**config.mk**
```make
export PLATFORM = ihp-sg13g2
export DESIGN_NAME = branch_resolve_rv32i
export DESIGN_NICKNAME = d
export VERILOG_FILES = /design/src/rtl/branch_resolve_rv32i.sv
export SDC_FILE = /design/constraint.sdc
export NUM_CORES = 1
export LEC_CHECK = 0
export BUFFER_PORTS_ARGS = -buffer_cell sg13g2_buf_2
export CAP_MARGIN = 20
export CORE_ASPECT_RATIO = 0.9
export CORE_MARGIN = 25
export CORE_UTILIZATION = 60
export CTS_CLUSTER_DIAMETER = 60
export CTS_CLUSTER_SIZE = 8
export DETAILED_ROUTE_END_ITERATION = 8
export PLACE_DENSITY_LB_ADDON = 0.05
export SYNTH_ARGS = -nofsm -noshare
export SYNTH_HDL_FRONTEND = slang
export SYNTH_SLANG_ARGS = --single-unit
export TNS_END_PERCENT = 1
```
**constraint.sdc**
```tcl
create_clock -name clk -period 4.7 [get_ports clk]
set_input_delay 0 -clock clk [delete_from_list [all_inputs] [get_ports clk]]
set_output_delay 0 -clock clk [all_outputs]
set_load 0.03 [all_outputs]
```
**src/rtl/branch_resolve_rv32i.sv**
```systemverilog
// rtl/branch_resolve_rv32i.sv - EX-stage branch/jump resolver with PC redirect and wrong-path flush
module branch_resolve_rv32i #(
   parameter int FLUSH_CYCLES = 2,
   parameter int CNT_W        = 16
) (
   input  logic             clk,
   input  logic             rst,
   input  logic             stall_i,
   input  logic             ex_valid_i,
   input  logic             is_branch_i,
   input  logic             is_jal_i,
   input  logic             is_jalr_i,
   input  logic [2:0]       funct3_i,
   input  logic [31:0]      pc_i,
   input  logic [31:0]      imm_i,
   input  logic [31:0]      rs1_i,
   input  logic             eq_i,
   input  logic             neq_i,
   input  logic             lt_i,
   input  logic             ge_i,
   input  logic             ltu_i,
   input  logic             geu_i,
   output logic             redirect_o,
   output logic [31:0]      target_o,
   output logic [31:0]      link_o,
   output logic             flush_o,
   output logic             misalign_o,
   output logic             illegal_o,
   output logic [CNT_W-1:0] taken_count_o
);

   typedef enum logic {IDLE, FLUSH} state_t;

   state_t      state, state_next;
   logic [3:0]  flush_cnt, flush_cnt_next;

   logic        accept;
   logic        cond_taken;
   logic        cond_illegal;
   logic        taken;
   logic [31:0] jalr_sum;
   logic [31:0] target_calc;
   logic        do_redirect;
   logic        do_misalign;
   logic        do_illegal;

   // Resolve the EX instruction: pick the comparator flag, compute the target, classify the outcome
   always_comb begin
      cond_taken   = 1'b0;
      cond_illegal = 1'b0;
      taken        = 1'b0;
      jalr_sum     = rs1_i + imm_i;
      target_calc  = pc_i + imm_i;
      accept       = ex_valid_i & ~stall_i & (state == IDLE)
                     & (is_jal_i | is_jalr_i | is_branch_i);

      case (funct3_i)
         3'b000:  cond_taken = eq_i;
         3'b001:  cond_taken = neq_i;
         3'b100:  cond_taken = lt_i;
         3'b101:  cond_taken = ge_i;
         3'b110:  cond_taken = ltu_i;
         3'b111:  cond_taken = geu_i;
         default: cond_illegal = 1'b1;
      endcase

      // JAL wins over JALR, which wins over a conditional branch
      if (is_jal_i) begin
         taken = 1'b1;
      end else if (is_jalr_i) begin
         taken       = 1'b1;
         target_calc = {jalr_sum[31:1], 1'b0};
      end else begin
         taken = cond_taken;
      end

      // A target with bit 1 set is reported instead of being fetched
      do_redirect = accept & taken & ~target_calc[1];
      do_misalign = accept & taken & target_calc[1];
      do_illegal  = accept & ~is_jal_i & ~is_jalr_i & cond_illegal;
   end

   // FSM state and flush counter registers
   always_ff @(posedge clk) begin
      if (rst) begin
         state     <= IDLE;
         flush_cnt <= 4'd0;
      end else begin
         state     <= state_next;
         flush_cnt <= flush_cnt_next;
      end
   end

   // Next-state logic: a redirect arms the flush window, which counts down only when not stalled
   always_comb begin
      state_next     = state;
      flush_cnt_next = flush_cnt;
      case (state)
         IDLE: begin
            if (do_redirect) begin
               state_next     = FLUSH;
               flush_cnt_next = 4'(FLUSH_CYCLES);
            end
         end
         FLUSH: begin
            if (!stall_i) begin
               flush_cnt_next = flush_cnt - 4'd1;
               if (flush_cnt == 4'd1) state_next = IDLE;
            end
         end
         default: begin
            state_next     = IDLE;
            flush_cnt_next = 4'd0;
         end
      endcase
   end

   assign flush_o = (state == FLUSH);

   // Registered results: pulses last one cycle, target/link hold until the next accepted transfer
   always_ff @(posedge clk) begin
      if (rst) begin
         redirect_o    <= 1'b0;
         misalign_o    <= 1'b0;
         illegal_o     <= 1'b0;
         target_o      <= 32'd0;
         link_o        <= 32'd0;
         taken_count_o <= '0;
      end else begin
         redirect_o <= do_redirect;
         misalign_o <= do_misalign;
         illegal_o  <= do_illegal;
         if (accept) target_o <= target_calc;
         if (accept && (is_jal_i || is_jalr_i)) link_o <= pc_i + 32'd4;
         if (do_redirect && (taken_count_o != {CNT_W{1'b1}}))
            taken_count_o <= taken_count_o + 1'b1;
      end
   end

endmodule

```
==> impl_metrics.tcl, run 1 <==
set metrics [dict create \
    holdPathStages 4 \
    via_count 7689 \
    switchingPower_mw 0.552 \
    layout-drive-gt1-share 0.162 \
    hold_viol_final 0 \
    clk_transition_reported_paths_ns 0.03 \
    syn2layout_area_growth_pct 22.7 \
    r2r_cells 10 \
    synth_cells 1061 \
    nets 1458 \
    tritoncts.num_buffers 17 \
    swShare 0.236 \
    vdd_drop_max_uv 2130 \
    worst_pin_slew_ns 0.377 \
    drt_first_pass_iters 5 \
    gr-total-overflow 0 \
    setup_ws_ns 1.48 \
    clock_latency_ns 0.30 \
    cpPeakStageDelay_ns 0.40 \
    reg2reg_from "flush_o" \
    antenna_found_initial 0 \
    powerDensity_nw_per_um2 139 \
    hp-class "input pin to flop" \
    max-cap-violations 0 \
    postCtsSetupRepairBufs 0 \
    syn_avg_cell_area_um2 12.9 \
    die_w_um 209 \
    critPathCaptureType "flop" \
    tritoncts "done" \
    seqPwrFrac 0.466 \
    crit_chain "dlygate4sd3_1, buf_2, and4_1, nand4_1, nor2_2, and4_2, nand3_1, nor2_2, and4_2, nand3_1, nor2_2, and4_1, nand3_1, nor2_2, nand4_1, xor2_1, dlygate4sd3_1, a21oi_2" \
    hpwl_mm 26.5 \
    viasPerCell 5.69 \
    grt_pass1_wl_mm 49.3 \
    crit_top_cell "nor2_2" \
    power_frac_clock 0.329 \
    internal_power_mw 1.78 \
    timing.slew.headroom 0.850 \
    setup_viol 0 \
    synth_compound_area_frac 0.166 \
    start_util 0.617 \
    io_pins 196 \
    max_freq_ghz 0.310 \
    metal4_length_um 881 \
    die_area_um2 40500 \
    synth_seq_cells 88 \
    dp_slack_ns 1.92 \
    synth-xor-area-share 0.139 \
    fin_crit_sh 0.686 \
    crit_path_max_fanout 8 \
    diodes 0 \
    cts_max_level 4 \
    clockRootBuffer "buf_8" \
    crit_type "input pin to flop" \
    drtAntennaViolNets 0 \
    rrSetupSlack_ns 2.61 \
    clock-sinks 88 \
    synthFlopType "dfrbpq_1" \
    cts_buffer_depth 2 \
    fin_worst_skew_ns 0.00860 \
    track_usage 0.105 \
    min_to "target_o[3]" \
    wl_metal3_mm 14.0 \
    chipHeight_um 193 \
    synth_simple_gate_area_frac 0.290 \
    metal2_length_mm 17.9 \
    crit_arrival_ns 3.40 \
    top_layer "Metal5" \
    drv_fanout 1 \
    seq_area_frac_synth 0.314 \
    rsz0062_at_grt "no" \
    hold_start "imm_i[3]" \
    startpoint_type "input pin" \
    p_comb_frac 0.205 \
    num_tap_cells 0 \
    rows 37 \
    syn_area_um2 13700 \
    globalplace.congestion 0.535 \
    drc 0 \
    drt-total-wl_mm 32.7 \
    cp_slowest_cell "dlygate4sd3_1" \
    synth_comb_area_leader "simple AND/OR/NAND/NOR gates" \
    drt-initial-drc-count 409 \
    grt_pass1_vias 7535 \
    core_um2 22200 \
    drv_slew 0 \
    wl_per_cell_um 24.2 \
    tns_ns 0 \
    synthMuxAreaShare 0.0107 \
    status "finished with violations" \
    cp.required_ns 4.88 \
    p_leak_nw 436 \
    ys_types 35 \
    io_buffers 195 \
    grt_max_degree 17 \
    min_period_ns 3.22 \
    r2r-end "taken_count_o[12]" \
    yosys_warnings 1 \
    violations "fanout limit" \
]
[critical path: cells and delay by family]
family	cells	cell delay, ns
XOR/XNOR	1	0.12
AND/OR/NAND/NOR	13	2.34
buffers and inverters	3	0.88
AO/OA/AOI/OAI	1	0.07
[what timing repair did]
action,in CTS,in global routing
setup endpoints to repair,0,0
hold endpoints to repair,22,1
resized for setup,0,0
hold buffers,26,1
[through the flow]
| step | instances | instance area, um2 | util | power [mW] | hold slack (ns) |
|---|---|---|---|---|---|
| 2_1_floorplan | 1148 | 14300 | - | 1.43 | 0.0946 |
| 3_3_place_gp | 1300 | 15600 | 0.701 | 1.55 | 0.178 |
| 3_5_place_dp | 1300 | 15600 | 0.701 | 1.56 | 0.177 |
| 4_1_cts | 1351 | 16800 | 0.756 | 2.34 | 0.00188 |
| 5_1_grt | 1352 | 16800 | 0.757 | 2.43 | 0.0193 |
| 6_report | 1352 | 16800 | 0.757 | 2.34 | 0.0147 |
[placed cells by master (no fill, tap or decap), types with 22 or more instances in the layout]
cell type / netlist / final
a21oi_1: 88 / 88
and2_1: 22 / 22
buf_1: 67 / 50
buf_2: 11 / 195
dfrbpq_1: 88 / 88
dlygate4sd3_1: 0 / 27
inv_1: 37 / 45
nand2_1: 108 / 108
nand2b_1: 30 / 30
nand3_1: 35 / 35
nor2_1: 154 / 154
nor3_1: 33 / 33
o21ai_1: 94 / 94
tiehi: 1 / 88
xnor2_1: 83 / 83
xor2_1: 48 / 48
[state kept, by name, summed over array words and instances, names as in the netlist]
register,cells
redirect_o,1
illegal_o,1
link_o,32
misalign_o,1
target_o,32
flush_cnt,4
flush_o,1
taken_count_o,16
[layer usage]
metal,global-route usage,up-vias
Metal5,0,-
Metal1,-,4084
Metal4,0.00298,4
Metal2,0.269,3465
Metal3,0.160,136
[cell families (layout without fill, tap and decap cells)]
group | after synthesis | count (layout)
simple gates | 473 | 473
mux | 7 | 7
xor+xnor | 131 | 131
buf+inv | 130 | 334
compound gates | 231 | 231
other cells | 1 | 88
flops | 88 | 88
[area by class of cell]
type / instances / area [um2]
Clock inverter: 8 / 43.5
Timing Repair Buffer: 272 / 2570
Clock buffer: 17 / 749
Multi-Input combinational cell: 842 / 8300
Sequential cell: 88 / 4310
Tie cell: 88 / 639
Inverter: 37 / 201
Fill cell: 1067 / 5400
[how the worst max path moves through the flow]
stage          startpoint         end  slack (ns)  depth (start not counted)
2_1_floorplan     pc_i[5]  link_o[31]        2.29                         18
3_3_place_gp      pc_i[3]  link_o[31]        1.98                         16
3_5_place_dp      pc_i[3]  link_o[31]        1.92                         16
4_1_cts           pc_i[2]  link_o[31]        1.51                         18
5_1_grt           pc_i[2]  link_o[30]        1.28                         18
6_report          pc_i[2]  link_o[31]        1.48                         18
[Yosys cell counts (2+ instances only)]
master,count,area (um2)
nor2b_1,16,145
and2_1,22,200
nor2_2,4,43.5
xnor2_1,83,1200
xor2_1,48,697
nand2_1,108,784
o21ai_1,94,853
buf_1,67,486
mux2_1,6,109
a22oi_1,14,152
nor4_1,10,109
a21o_1,20,254
buf_8,6,142
nand2b_1,30,272
or2_1,20,181
dfrbpq_1,88,4310
or4_1,2,29.0
buf_4,8,116
nor2_1,154,1120
nor3_1,33,299
and4_1,4,58.1
or3_1,3,38.1
nand3_1,35,318
buf_2,11,99.8
and4_2,2,32.7
inv_1,37,201
nand4_1,15,163
and3_1,8,102
a21oi_1,88,798
nand3b_1,7,88.9
a221oi_1,14,203
[power groups by stage]
stage               clock network (mW)  logic (mW)  registers, mW
finish                           0.769       0.479           1.09
global route                     0.808       0.527           1.09
CTS                              0.778       0.475           1.09
detailed placement                   0       0.459           1.10
global placement                     0       0.450           1.10
floorplan                            0       0.294           1.14
Power figures use the tool's default switching activity.
==> run 2, diff against run 1 <==
CORE_UTILIZATION = 57   (was 60)
clock period = 3.2 ns   (was 4.7 ns; I/O delays follow)
==> run 2 against run 1 <==
Clock skew fell by 0.0028 ns; largest power group unchanged; register-to-register slack got worse by 1.5 ns; setup slack lost 1.3 ns; the flow still finishes with violations (fanout limit); critical path type unchanged; wire length about the same; sequential cell count unchanged.
==> impl_metrics.tcl, run 2 (synthesized netlist as in run 1, its figures left out) <==
set metrics [dict create \
    status "finished with violations" \
    violations "fanout limit" \
    drt_first_pass_iters 5 \
    setup_viol 0 \
    mostFrequentLayoutCell "buf_2" \
    internal_power_mw 2.62 \
    grt_pass1_wl_mm 49.9 \
    num_tap_cells 0 \
    min_period_ns 3.00 \
    wl_per_cell_um 24.2 \
    switchingPower_mw 0.805 \
    p_comb_frac 0.205 \
    fin_worst_skew_ns 0.00580 \
    clk_transition_reported_paths_ns 0.03 \
    cp.required_ns 3.38 \
    syn2layout_area_growth_pct 22.5 \
    tritoncts.num_buffers 17 \
    cts_buffer_depth 2 \
    hpwl_mm 26.2 \
    layout_common_cells "buf_2, nor2_1, nand2_1, o21ai_1" \
    power_frac_clock 0.329 \
    dp_slack_ns 0.452 \
    die_w_um 213 \
    p_leak_nw 501 \
    finalPower_mw 3.43 \
    tritoncts "done" \
    chipHeight_um 197 \
    seqPwrFrac 0.467 \
    clockRootBuffer "buf_8" \
    critPathCaptureType "flop" \
    grt_max_degree 17 \
    startpoint_type "input pin" \
    antenna_found_initial 0 \
    max_freq_ghz 0.333 \
    io_buffers 195 \
    powerDensity_nw_per_um2 204 \
    grt_pass1_vias 7542 \
    cts_max_level 4 \
    core_um2 23400 \
    worst_pin_slew_ns 0.413 \
    crit_path_max_fanout 8 \
    max-cap-violations 0 \
    clock-sinks 88 \
    drv_fanout 1 \
    io_pins 196 \
    reg.largest.list "link_o x32, target_o x32, taken_count_o x16" \
    layout-drive-gt1-share 0.163 \
    gr-total-overflow 0 \
    crit_arrival_ns 3.18 \
    timing.slew.headroom 0.835 \
    fin_crit_sh 0.938 \
    start_util 0.587 \
    hold_viol_final 0 \
    vdd_drop_max_uv 3800 \
    drt-total-wl_mm 32.7 \
    final_util 0.719 \
    setup_ws_ns 0.199 \
    hp-class "input pin to flop" \
    drc 0 \
    via_count 7662 \
    drt-initial-drc-count 499 \
    drv_slew 0 \
    rows 38 \
    swShare 0.235 \
    track_usage 0.102 \
    drtAntennaViolNets 0 \
    viasPerCell 5.66 \
    nets 1459 \
    diodes 0 \
    die_area_um2 42100 \
    crit_type "input pin to flop" \
    clock_latency_ns 0.30 \
    globalplace.congestion 0.554 \
]
-- run 2: worst paths after layout --
path                startpoint                end  slack [ns]  depth (start not counted)
setup / recovery       pc_i[6]         link_o[31]        0.20                         18
hold reg to reg   target_o[27]       target_o[27]        0.29                          2
setup reg to reg       flush_o  taken_count_o[12]        1.10                         10
hold / removal       imm_i[13]       target_o[13]        0.01                          4
-- run 2: per-layer routing --
layer | global-route usage | part of all wire | wire length [um]
Metal5 | 0 | 0.0011 | 37
Metal4 | 0 | 0.024 | 792
Metal3 | 0.158 | 0.43 | 14000
Metal2 | 0.259 | 0.55 | 17900
-- run 2: cell type report --
cell class	instances	area (um2)
clock inverters	8	43.5
fillers	1189	6570
tie cells	88	639
multi-input cells	842	8310
inverters	37	201
repair buffers	273	2550
flip-flops and latches	88	4310
clock buffers	17	749
-- run 2: stage by stage --
| stage | std cells | area [um2] | setup TNS [ns] | hold slack [ns] |
|---|---|---|---|---|
| after CTS | 1349 | 16800 | 0 | 0.00343 |
| after global placement | 1300 | 15600 | 0 | 0.182 |
| after global routing | 1353 | 16800 | -0.0221 | 0.00714 |
| after floorplan | 1148 | 14300 | 0 | 0.0946 |
| after detailed placement | 1300 | 15600 | 0 | 0.179 |
| final | 1353 | 16800 | 0 | 0.00983 |
-- run 2: critical path: stages --
cell and delay [ns]:
dlygate4sd3_1 0.35, buf_2 0.09, buf_2 0.13, nand4_1 0.20
nor2_2 0.14, and4_2 0.23, nand3_1 0.15, nor2_2 0.14
and4_2 0.23, nand3_1 0.14, nor2_2 0.13, and4_2 0.25
nand3_1 0.15, nor2_2 0.11, nand4_1 0.15, xor2_1 0.12
dlygate4sd3_1 0.41, a21oi_2 0.07
-- run 2: power groups by stage --
stage,Sequential (mW),Clock [mW],Combinational (mW)
floorplan,1.67,0,0.432
global placement,1.61,0,0.664
detailed placement,1.61,0,0.673
CTS,1.60,1.14,0.696
global route,1.60,1.19,0.771
finish,1.60,1.13,0.701
-- run 2: what timing repair did --
item / CTS / global route
hold buffers: 24 / 0
endpoints found under the hold margin: 20 / 0
setup buffers: 0 / 4
gates resized for setup: 0 / 2
setup endpoints to repair: 0 / 2
==> run 3, diff against run 2 <==
CORE_UTILIZATION = 40   (was 57)
==> run 3 against run 2 <==
The flow still finishes with violations (fanout limit); first-iteration DRC count decreased by 45%; power increased by 0.48%; clock-buffer cell count unchanged; critical path depth unchanged; critical endpoint is now link_o[30]; core utilization decreased by 22 points; critical path type unchanged; register-to-register slack about the same; clock skew increased by 0.0057 ns; via count decreased by 2.0%; sequential share of layout area decreased by 0.14 points; die area increased by 31%.
==> impl_metrics.tcl, run 3 (synthesized netlist as in run 1, its figures left out) <==
set metrics [dict create \
    powerDensity_nw_per_um2 204 \
    drc 0 \
    core_um2 33800 \
    max_freq_ghz 0.335 \
    register_area_um2 4310 \
    syn2layout_area_growth_pct 23.2 \
    track_usage 0.0805 \
    drtAntennaViolNets 0 \
    grt_max_degree 17 \
    crit_chain "dlygate4sd3_1, buf_2, and4_1, nand4_1, nor2_2, and4_2, nand3_1, nor2_2, and4_2, nand3_1, nor2_2, and4_2, nand3_1, nor2_2, nand3_1, xor2_1, dlygate4sd3_1, a21oi_1" \
    status "finished with violations" \
    max-cap-violations 0 \
    cp.required_ns 3.38 \
    rows 46 \
    wl_metal3_mm 14.9 \
    multi_input_area_um2 8310 \
    clk_transition_reported_paths_ns 0.03 \
    die_w_um 245 \
    rsz0062_at_grt "no" \
    via_count 7512 \
    io_buffers 195 \
    dp_slack_ns 0.421 \
    mostFrequentLayoutCell "buf_2" \
    crit_family "simple AND/OR/NAND/NOR gates" \
    metal2_length_mm 18.6 \
    antenna_found_initial 0 \
    io_pins 196 \
    setup_ws_ns 0.218 \
    clock_latency_ns 0.31 \
    cp_slowest_cell "dlygate4sd3_1" \
    start_util 0.406 \
    clock-sinks 88 \
    gr-total-overflow 0 \
    globalplace.congestion 0.528 \
    grt_pass1_vias 7741 \
    finalPower_mw 3.44 \
    drt_first_pass_iters 4 \
    fin_crit_sh 0.932 \
    violations "fanout limit" \
    cp.buffers_inverters 3 \
    drv_fanout 1 \
    vdd_drop_max_uv 6300 \
    chipHeight_um 226 \
    critPathCaptureType "flop" \
    setup_viol 0 \
    cts_max_level 4 \
    hp-class "input pin to flop" \
    place_inst 1303 \
    finalNonFillerCells 1361 \
    fillerInstances 2128 \
    min_period_ns 2.98 \
    crit_arrival_ns 3.16 \
    cts_buffer_depth 2 \
    fin_worst_skew_ns 0.0115 \
    crit_type "input pin to flop" \
    hpwl_mm 28.2 \
    cpPeakStageDelay_ns 0.39 \
    tritoncts.num_buffers 17 \
    num_tap_cells 0 \
    timing.slew.headroom 0.840 \
    clockRootBuffer "buf_8" \
    worst_pin_slew_ns 0.400 \
    final_util 0.500 \
    drt-total-wl_mm 34.2 \
    viasPerCell 5.52 \
    metal4_length_um 719 \
    diodes 0 \
    grt_pass1_wl_mm 51.8 \
    die_area_um2 55300 \
    drt-initial-drc-count 275 \
    wl_per_cell_um 25.1 \
    tns_ns 0 \
    p_leak_nw 1130 \
    tritoncts "done" \
    drv_slew 0 \
    reg.largest.list "link_o x32, target_o x32, taken_count_o x16" \
    startpoint_type "input pin" \
    hold_viol_final 0 \
    nets 1467 \
    layout_common_cells "buf_2, nor2_1, nand2_1, o21ai_1" \
    layout-drive-gt1-share 0.162 \
    crit_path_max_fanout 8 \
]
## run 3: worst paths after layout
path,start,end,slack (ns),cells past startpoint
setup / recovery,pc_i[2],link_o[30],0.22,18
hold / removal,rs1_i[30],target_o[31],0.02,4
setup reg to reg,flush_o,taken_count_o[12],1.09,10
hold reg to reg,target_o[27],target_o[27],0.29,2
## run 3: what timing repair did
item,CTS,global route
hold buffers,25,3
endpoints found under the setup margin,0,1
hold endpoints to repair,22,3
setup buffers,0,5
gates resized for setup,0,1
## run 3: metal layers
metal   up-vias  global-route usage  share of wire
Metal1     4107                   -              -
Metal2     3298               0.202           0.54
Metal3      105               0.128           0.44
Metal4        2                   0          0.021
Metal5        -                   0       0.000058
## run 3: tightest hold or removal path, stage by stage
cell and delay, ns:
buf_2 0.06, nand2_1 0.06, a21o_1 0.11, a221oi_1 0.06
## run 3: area by class of cell
cell class	count	share of cell area
multi-input cells	842	0.492
repair buffers	281	0.157
clock inverters	8	0.00258
inverters	37	0.0119
tie cells	88	0.0378
clock buffers	17	0.0443
flip-flops and latches	88	0.255
## run 3: power by group
group,switching [mW],internal [mW],total [mW]
sequential,0.0232,1.58,1.60
clock,0.384,0.756,1.14
combinational,0.411,0.291,0.702
## run 3: metrics by stage
| stage | area (um2) | hold slack (ns) |
|---|---|---|
| floorplan | 14300 | 0.0946 |
| global placement | 15600 | 0.178 |
| detailed placement | 15600 | 0.185 |
| CTS | 16800 | 0.00000275 |
| global route | 16900 | 0.000274 |
| finish | 16900 | 0.0224 |
